`src/rtl/axil_register_wr_if.sv`:
```
// AXI4-Lite write-path bundle (AW, W, B) shared by both sides of the write register slice.
// "master" drives AW/W and sinks B; "slave" is the mirror image.
interface axil_register_wr_if #(
  parameter int DATA_WIDTH = 32,
  parameter int ADDR_WIDTH = 32,
  parameter int STRB_WIDTH = DATA_WIDTH / 8
);
  logic [ADDR_WIDTH-1:0] awaddr;
  logic [2:0]            awprot;
  logic                  awvalid;
  logic                  awready;
  logic [DATA_WIDTH-1:0] wdata;
  logic [STRB_WIDTH-1:0] wstrb;
  logic                  wvalid;
  logic                  wready;
  logic [1:0]            bresp;
  logic                  bvalid;
  logic                  bready;

  modport master (
    output awaddr, awprot, awvalid,
    input  awready,
    output wdata, wstrb, wvalid,
    input  wready,
    input  bresp, bvalid,
    output bready
  );

  modport slave (
    input  awaddr, awprot, awvalid,
    output awready,
    input  wdata, wstrb, wvalid,
    output wready,
    output bresp, bvalid,
    input  bready
  );
endinterface

```
`src/rtl/axil_register_wr.sv`:
```
// AXI4-Lite write-path register slice: AW, W and B each bypassed, simple- or skid-buffered.
// Define AXIL_REGISTER_WR_DATAPATH_RESET_EN to clear payload registers on rst as well.

// Handshake: a beat moves on a rising clk edge where valid and ready are both high;
// payload must stay stable while valid is high and ready is low, and valid never waits on ready.
module axil_register_wr_chan #(
  parameter int WIDTH    = 32,
  parameter int REG_TYPE = 1
) (
  input  logic             clk,
  input  logic             rst,
  input  logic [WIDTH-1:0] in_data,
  input  logic             in_valid,
  output logic             in_ready,
  output logic [WIDTH-1:0] out_data,
  output logic             out_valid,
  input  logic             out_ready
);

  if (REG_TYPE == 2) begin : g_skid
    logic             in_ready_reg;
    logic             out_valid_reg;
    logic             temp_valid_reg;
    logic             out_valid_next;
    logic             temp_valid_next;
    logic             in_ready_early;
    logic             store_in_out;
    logic             store_in_temp;
    logic             store_temp_out;
    logic [WIDTH-1:0] out_data_reg;
    logic [WIDTH-1:0] temp_data_reg;

    // Ready stays up unless a second beat would have nowhere to go next cycle.
    assign in_ready_early = out_ready | (!temp_valid_reg & (!out_valid_reg | !in_valid));

    always_comb begin
      out_valid_next  = out_valid_reg;
      temp_valid_next = temp_valid_reg;
      store_in_out    = 1'b0;
      store_in_temp   = 1'b0;
      store_temp_out  = 1'b0;
      if (in_ready_reg) begin
        if (out_ready || !out_valid_reg) begin
          out_valid_next = in_valid;
          store_in_out   = in_valid;
        end else begin
          temp_valid_next = in_valid;
          store_in_temp   = in_valid;
        end
      end else if (out_ready) begin
        out_valid_next  = temp_valid_reg;
        temp_valid_next = 1'b0;
        store_temp_out  = temp_valid_reg;
      end
    end

    always_ff @(posedge clk or posedge rst) begin
      if (rst) begin
        in_ready_reg   <= 1'b0;
        out_valid_reg  <= 1'b0;
        temp_valid_reg <= 1'b0;
      end else begin
        in_ready_reg   <= in_ready_early;
        out_valid_reg  <= out_valid_next;
        temp_valid_reg <= temp_valid_next;
      end
    end

`ifdef AXIL_REGISTER_WR_DATAPATH_RESET_EN
    always_ff @(posedge clk or posedge rst) begin
      if (rst) begin
        out_data_reg  <= '0;
        temp_data_reg <= '0;
      end else begin
        if (store_in_out) begin
          out_data_reg <= in_data;
        end else if (store_temp_out) begin
          out_data_reg <= temp_data_reg;
        end
        if (store_in_temp) begin
          temp_data_reg <= in_data;
        end
      end
    end
`else
    always_ff @(posedge clk) begin
      if (store_in_out) begin
        out_data_reg <= in_data;
      end else if (store_temp_out) begin
        out_data_reg <= temp_data_reg;
      end
      if (store_in_temp) begin
        temp_data_reg <= in_data;
      end
    end
`endif

    assign in_ready  = in_ready_reg;
    assign out_valid = out_valid_reg;
    assign out_data  = out_data_reg;
  end else if (REG_TYPE == 1) begin : g_simple
    logic             in_ready_reg;
    logic             out_valid_reg;
    logic             out_valid_next;
    logic             store_in;
    logic [WIDTH-1:0] out_data_reg;

    always_comb begin
      out_valid_next = out_valid_reg;
      store_in       = 1'b0;
      if (in_ready_reg) begin
        out_valid_next = in_valid;
        store_in       = in_valid;
      end else if (out_ready) begin
        out_valid_next = 1'b0;
      end
    end

    // Ready is simply "output register empty next cycle", hence one beat per two cycles.
    always_ff @(posedge clk or posedge rst) begin
      if (rst) begin
        in_ready_reg  <= 1'b0;
        out_valid_reg <= 1'b0;
      end else begin
        in_ready_reg  <= !out_valid_next;
        out_valid_reg <= out_valid_next;
      end
    end

`ifdef AXIL_REGISTER_WR_DATAPATH_RESET_EN
    always_ff @(posedge clk or posedge rst) begin
      if (rst) begin
        out_data_reg <= '0;
      end else if (store_in) begin
        out_data_reg <= in_data;
      end
    end
`else
    always_ff @(posedge clk) begin
      if (store_in) begin
        out_data_reg <= in_data;
      end
    end
`endif

    assign in_ready  = in_ready_reg;
    assign out_valid = out_valid_reg;
    assign out_data  = out_data_reg;
  end else begin : g_bypass
    logic unused_clk_rst;
    assign unused_clk_rst = clk ^ rst;
    assign out_data       = in_data;
    assign out_valid      = in_valid;
    assign in_ready       = out_ready;
  end

endmodule

module axil_register_wr #(
  parameter int DATA_WIDTH  = 32,
  parameter int ADDR_WIDTH  = 32,
  parameter int STRB_WIDTH  = DATA_WIDTH / 8,
  parameter int AW_REG_TYPE = 1,
  parameter int W_REG_TYPE  = 1,
  parameter int B_REG_TYPE  = 1
) (
  input  logic                  clk,
  input  logic                  rst,
  axil_register_wr_if.slave     s_axil,
  axil_register_wr_if.master    m_axil
);

  logic [ADDR_WIDTH+2:0]          aw_out;
  logic [DATA_WIDTH+STRB_WIDTH-1:0] w_out;
  logic [1:0]                     b_out;

  axil_register_wr_chan #(
    .WIDTH    (ADDR_WIDTH + 3),
    .REG_TYPE (AW_REG_TYPE)
  ) u_aw (
    .clk       (clk),
    .rst       (rst),
    .in_data   ({s_axil.awprot, s_axil.awaddr}),
    .in_valid  (s_axil.awvalid),
    .in_ready  (s_axil.awready),
    .out_data  (aw_out),
    .out_valid (m_axil.awvalid),
    .out_ready (m_axil.awready)
  );

  assign {m_axil.awprot, m_axil.awaddr} = aw_out;

  axil_register_wr_chan #(
    .WIDTH    (DATA_WIDTH + STRB_WIDTH),
    .REG_TYPE (W_REG_TYPE)
  ) u_w (
    .clk       (clk),
    .rst       (rst),
    .in_data   ({s_axil.wstrb, s_axil.wdata}),
    .in_valid  (s_axil.wvalid),
    .in_ready  (s_axil.wready),
    .out_data  (w_out),
    .out_valid (m_axil.wvalid),
    .out_ready (m_axil.wready)
  );

  assign {m_axil.wstrb, m_axil.wdata} = w_out;

  // B flows back from the downstream slave to the upstream master.
  axil_register_wr_chan #(
    .WIDTH    (2),
    .REG_TYPE (B_REG_TYPE)
  ) u_b (
    .clk       (clk),
    .rst       (rst),
    .in_data   (m_axil.bresp),
    .in_valid  (m_axil.bvalid),
    .in_ready  (m_axil.bready),
    .out_data  (b_out),
    .out_valid (s_axil.bvalid),
    .out_ready (s_axil.bready)
  );

  assign s_axil.bresp = b_out;

endmodule

```
`src/flat_wrapper.sv`:
```
// flat-port wrapper written by rule: the top's interface ports become plain ports
module axil_register_wr_flat 
#(
  parameter int DATA_WIDTH  = 32,
  parameter int ADDR_WIDTH  = 32,
  parameter int STRB_WIDTH  = DATA_WIDTH / 8,
  parameter int AW_REG_TYPE = 1,
  parameter int W_REG_TYPE  = 1,
  parameter int B_REG_TYPE  = 1
)
  (clk, rst, s_axil_awaddr, s_axil_awprot, s_axil_awvalid, s_axil_awready, s_axil_wdata, s_axil_wstrb, s_axil_wvalid, s_axil_wready, s_axil_bresp, s_axil_bvalid, s_axil_bready, m_axil_awaddr, m_axil_awprot, m_axil_awvalid, m_axil_awready, m_axil_wdata, m_axil_wstrb, m_axil_wvalid, m_axil_wready, m_axil_bresp, m_axil_bvalid, m_axil_bready);
  axil_register_wr_if #(.DATA_WIDTH(DATA_WIDTH), .ADDR_WIDTH(ADDR_WIDTH), .STRB_WIDTH(STRB_WIDTH)) s_axil_i ();
  axil_register_wr_if #(.DATA_WIDTH(DATA_WIDTH), .ADDR_WIDTH(ADDR_WIDTH), .STRB_WIDTH(STRB_WIDTH)) m_axil_i ();
  input  logic clk;
  input  logic rst;
  input wire logic [$bits(s_axil_i.awaddr)-1:0] s_axil_awaddr;
  input wire logic [$bits(s_axil_i.awprot)-1:0] s_axil_awprot;
  input wire logic [$bits(s_axil_i.awvalid)-1:0] s_axil_awvalid;
  output wire logic [$bits(s_axil_i.awready)-1:0] s_axil_awready;
  input wire logic [$bits(s_axil_i.wdata)-1:0] s_axil_wdata;
  input wire logic [$bits(s_axil_i.wstrb)-1:0] s_axil_wstrb;
  input wire logic [$bits(s_axil_i.wvalid)-1:0] s_axil_wvalid;
  output wire logic [$bits(s_axil_i.wready)-1:0] s_axil_wready;
  output wire logic [$bits(s_axil_i.bresp)-1:0] s_axil_bresp;
  output wire logic [$bits(s_axil_i.bvalid)-1:0] s_axil_bvalid;
  input wire logic [$bits(s_axil_i.bready)-1:0] s_axil_bready;
  output wire logic [$bits(m_axil_i.awaddr)-1:0] m_axil_awaddr;
  output wire logic [$bits(m_axil_i.awprot)-1:0] m_axil_awprot;
  output wire logic [$bits(m_axil_i.awvalid)-1:0] m_axil_awvalid;
  input wire logic [$bits(m_axil_i.awready)-1:0] m_axil_awready;
  output wire logic [$bits(m_axil_i.wdata)-1:0] m_axil_wdata;
  output wire logic [$bits(m_axil_i.wstrb)-1:0] m_axil_wstrb;
  output wire logic [$bits(m_axil_i.wvalid)-1:0] m_axil_wvalid;
  input wire logic [$bits(m_axil_i.wready)-1:0] m_axil_wready;
  input wire logic [$bits(m_axil_i.bresp)-1:0] m_axil_bresp;
  input wire logic [$bits(m_axil_i.bvalid)-1:0] m_axil_bvalid;
  output wire logic [$bits(m_axil_i.bready)-1:0] m_axil_bready;
  assign s_axil_i.awaddr = s_axil_awaddr;
  assign s_axil_i.awprot = s_axil_awprot;
  assign s_axil_i.awvalid = s_axil_awvalid;
  assign s_axil_awready = s_axil_i.awready;
  assign s_axil_i.wdata = s_axil_wdata;
  assign s_axil_i.wstrb = s_axil_wstrb;
  assign s_axil_i.wvalid = s_axil_wvalid;
  assign s_axil_wready = s_axil_i.wready;
  assign s_axil_bresp = s_axil_i.bresp;
  assign s_axil_bvalid = s_axil_i.bvalid;
  assign s_axil_i.bready = s_axil_bready;
  assign m_axil_awaddr = m_axil_i.awaddr;
  assign m_axil_awprot = m_axil_i.awprot;
  assign m_axil_awvalid = m_axil_i.awvalid;
  assign m_axil_i.awready = m_axil_awready;
  assign m_axil_wdata = m_axil_i.wdata;
  assign m_axil_wstrb = m_axil_i.wstrb;
  assign m_axil_wvalid = m_axil_i.wvalid;
  assign m_axil_i.wready = m_axil_wready;
  assign m_axil_i.bresp = m_axil_bresp;
  assign m_axil_i.bvalid = m_axil_bvalid;
  assign m_axil_bready = m_axil_i.bready;
  axil_register_wr #(.DATA_WIDTH(DATA_WIDTH), .ADDR_WIDTH(ADDR_WIDTH), .STRB_WIDTH(STRB_WIDTH), .AW_REG_TYPE(AW_REG_TYPE), .W_REG_TYPE(W_REG_TYPE), .B_REG_TYPE(B_REG_TYPE)) u_core (.clk(clk), .rst(rst), .s_axil(s_axil_i), .m_axil(m_axil_i));
endmodule
```
`config.mk`:
```
export PLATFORM = ihp-sg13g2
export DESIGN_NAME = axil_register_wr_flat
export DESIGN_NICKNAME = d
export VERILOG_FILES = /design/src/rtl/axil_register_wr_if.sv /design/src/rtl/axil_register_wr.sv /design/src/flat_wrapper.sv
export SDC_FILE = /design/constraint.sdc
export NUM_CORES = 1
export LEC_CHECK = 0
export BUFFER_PORTS_ARGS = -buffer_cell sg13g2_buf_2
export CAP_MARGIN = 30
export CORE_MARGIN = 18
export CORE_UTILIZATION = 51
export DETAILED_ROUTE_END_ITERATION = 6
export PLACE_DENSITY = 0.88
export SYNTH_ARGS = -nofsm -noshare
export SYNTH_HDL_FRONTEND = slang
export SYNTH_HIERARCHICAL = 1
export SYNTH_SLANG_ARGS = --single-unit
```
`constraint.sdc`:
```
create_clock -name clk -period 1.7 [get_ports clk]
set_clock_uncertainty 0.1 [all_clocks]
set_input_delay 0.17 -clock clk [delete_from_list [all_inputs] [get_ports clk]]
set_output_delay 0.17 -clock clk [all_outputs]
set_load 0.01 [all_outputs]
```
==> out/results.ini <==
[clocking]
path_clk_slew_ns = 0.03
cts_htree_levels = 4
cts_root_buffer = buf_4
postCtsSetupRepairBufs = 0
cts_buffers = 17
cts_buffer_depth = 2
clock_sinks = 79
ctsResizeCount = 0
clk_latency_ns = 0.33
cts_tree = done

[logic_synthesis]
yosysSeqAreaShare = 0.677
synth.ff_latch_count = 79
synth_cells = 181
post_synth.cell_area_avg_sq_um = 31.6
synthesis.area_sq_um = 5720
synthDistinctLibCells = 12
synth_warnings = 7
netlist_top_cells_area = dfrbpq_1, mux2_1, buf_16
netlist.area_leader.share = 0.677
synth_top_area_cell = dfrbpq_1

[pwr]
power_frac_comb = 0.172
power_leakage_nw = 203
switchingPower_mw = 0.933
pwr-share-clk = 0.231
p_seq_frac = 0.598
intPower_mw = 4.14
max-vdd-ir-drop_v = 0.00751
switching_share = 0.184
power.density_nw_per_um2 = 552
fin_total_pwr_mw = 5.07

[timing]
drv_fanout = 1
min_period_ns = 1.23
setup_ws_ns = 0.469
finalMaxSlewViolations = 0
fmax_mhz = 813
post-route-period-util = 0.724
hold_viol = 0
worst_slew_pin_slew_ns = 0.235
timing.hold.ws_ns = 0.216
setup_violations = 0
setup_tns_ns = 0
rsz0062_at_grt = false
slew_headroom = 0.906

[cells_and_area]
seq_area_sq_um = 3870
area_delta_synth_final_pct = 60.6
multi_input_area_sq_um = 1490
fin_nets = 596
fin_area_sq_um = 9180
fill_cells = 314
final_cells = 514
final_util = 0.852
largest_reg_flops = 36
n_antenna_cell = 0
drive_gt1_frac = 0.377

[job]
maxCapViolations = 0

[place]
pre_cts_ws_ns = 0.560
place_hpwl_microns = 9760
gp_congestion = 0.563
place_area_sq_um = 7430
dp.cells = 413
io_buffers = 159

[drt]
routed_wirelength_microns = 15300
first_iter_violations = 170
routedWlPerCell_microns = 29.7
ant_nets = 0
vias = 2553
vias_per_cell = 4.97
drtPass1Iterations = 4
remaining_drc_errors = 0

[setup_path]
required_ns = 1.81
worstSetupEndpointType = register
cp_max_fo = 8
path_delay_family = buffers and inverters
crit_chain = dlygate4sd3_1 > buf_2 > nand2_2 > buf_2 > buf_1 > mux2_1
cp_slowest_stage_delay_ns = 0.36
critPathSlowestCell = dlygate4sd3_1
crit_start = s_axil_awvalid
rrSetupSlack_ns = 0.48
cp-start-kind = input pin
cp_common_cell = buf_2
crit-reg2reg-launch = u_core/u_aw/in_ready
crit_buf_inv = 4
critical_path_class = in -> reg
arrival_ns = 1.34

[floorplanning]
chipWidth_microns = 142
rows = 27
taps = 0
core-area_sq_um = 10800
start_util = 0.530
die_h_microns = 142
io-pin-count = 160
die-area_sq_um = 20100

[global_route]
track_usage = 0.106
antenna_found_initial = 0
grt_pass1_wl_microns = 22300
grt_overflow = 0
grt_pass1_vias = 2766
grt_start_max_net_pins = 17

[hold_path]
hp-start = u_core/u_w/out_data[3]
min_path_type = reg -> reg

[run_status]
status = finished with violations
violations = max-fanout violations

per-layer routing:
layer | part of all wire | track usage | wire [microns]
Metal5 | 0 | 0 | 0
Metal4 | 0.032 | 0.00348 | 483
Metal3 | 0.36 | 0.136 | 5530
Metal2 | 0.61 | 0.304 | 9260
power groups by stage:
| stage | clock [mW] | combinational, mW | sequential, mW |
|---|---|---|---|
| after floorplan | 0 | 0.334 | 3.08 |
| after global placement | 0 | 0.706 | 3.03 |
| after detailed placement | 0 | 0.721 | 3.05 |
| after CTS | 1.18 | 0.848 | 3.02 |
| after global routing | 1.26 | 0.928 | 3.06 |
| final | 1.17 | 0.871 | 3.03 |
cell usage after synthesis, drive strengths merged:
master / number
mux2: 73
o21ai: 3
dfrbpq: 79
nor2: 3
a22oi: 3
inv: 3
nand2: 3
tiehi: 3
buf: 8
nand2b: 3
placed cells by master (no fill, tap or decap):
| cell | synthesis | layout |
|---|---|---|
| inv_1 | 3 | 4 |
| dfrbpq_1 | 79 | 79 |
| nand2_2 | 3 | 3 |
| buf_8 | 2 | 16 |
| mux2_2 | 13 | 13 |
| nand2b_1 | 3 | 3 |
| buf_1 | 0 | 9 |
| buf_4 | 0 | 1 |
| dlygate4sd3_1 | 0 | 83 |
| o21ai_1 | 3 | 3 |
| buf_2 | 0 | 161 |
| mux2_1 | 60 | 60 |
| tiehi | 3 | 73 |
| a22oi_1 | 3 | 3 |
| nor2_1 | 3 | 3 |
kinds of logic (layout without fill, tap and decap cells):
| kind of cell | count (synthesis) | in the layout | synth area share |
|---|---|---|---|
| AO/OA/AOI/OAI | 6 | 6 | 0.0105 |
| AND/OR/NAND/NOR | 9 | 9 | 0.0143 |
| other | 3 | 73 | 0.00381 |
| buffers and inverters | 11 | 274 | 0.0587 |
| multiplexers | 73 | 73 | 0.236 |
| flip-flops | 79 | 79 | 0.677 |
area by class of cell:
type / instances / share of cell area
sequential: 79 / 0.421
timing repair buffer: 253 / 0.314
multi-input combinational: 88 / 0.162
tie: 73 / 0.0577
clock buffer: 17 / 0.0427
inverter: 3 / 0.00178
clock inverter: 1 / 0.000593
what timing repair did:
action,CTS,global route
hold endpoints to repair,85,0
setup endpoints to repair,0,0
hold buffers,83,0
path summary, 6_finish.rpt:
| path | cells past startpoint | end |
|---|---|---|
| min in group asynchronous | 3 | u_core/u_b/out_valid |
| setup / recovery | 6 | u_core/u_aw/out_data[8] |
| max in group asynchronous | 3 | u_core/u_w/in_ready |
| setup reg to reg | 4 | u_core/u_aw/out_data[8] |
| hold reg to reg | 1 | u_core/u_w/out_data[3] |
| hold / removal | 1 | u_core/u_w/out_data[3] |
worst register-to-register path: cells and delay by family (launching register included):
family                 cells  stage delay (ns)
DFF                        1             0.25
buffers and inverters      2             0.37
and+or+nand+nor            1             0.18
muxes                      1             0.20
(Power assumes the default switching activity.)
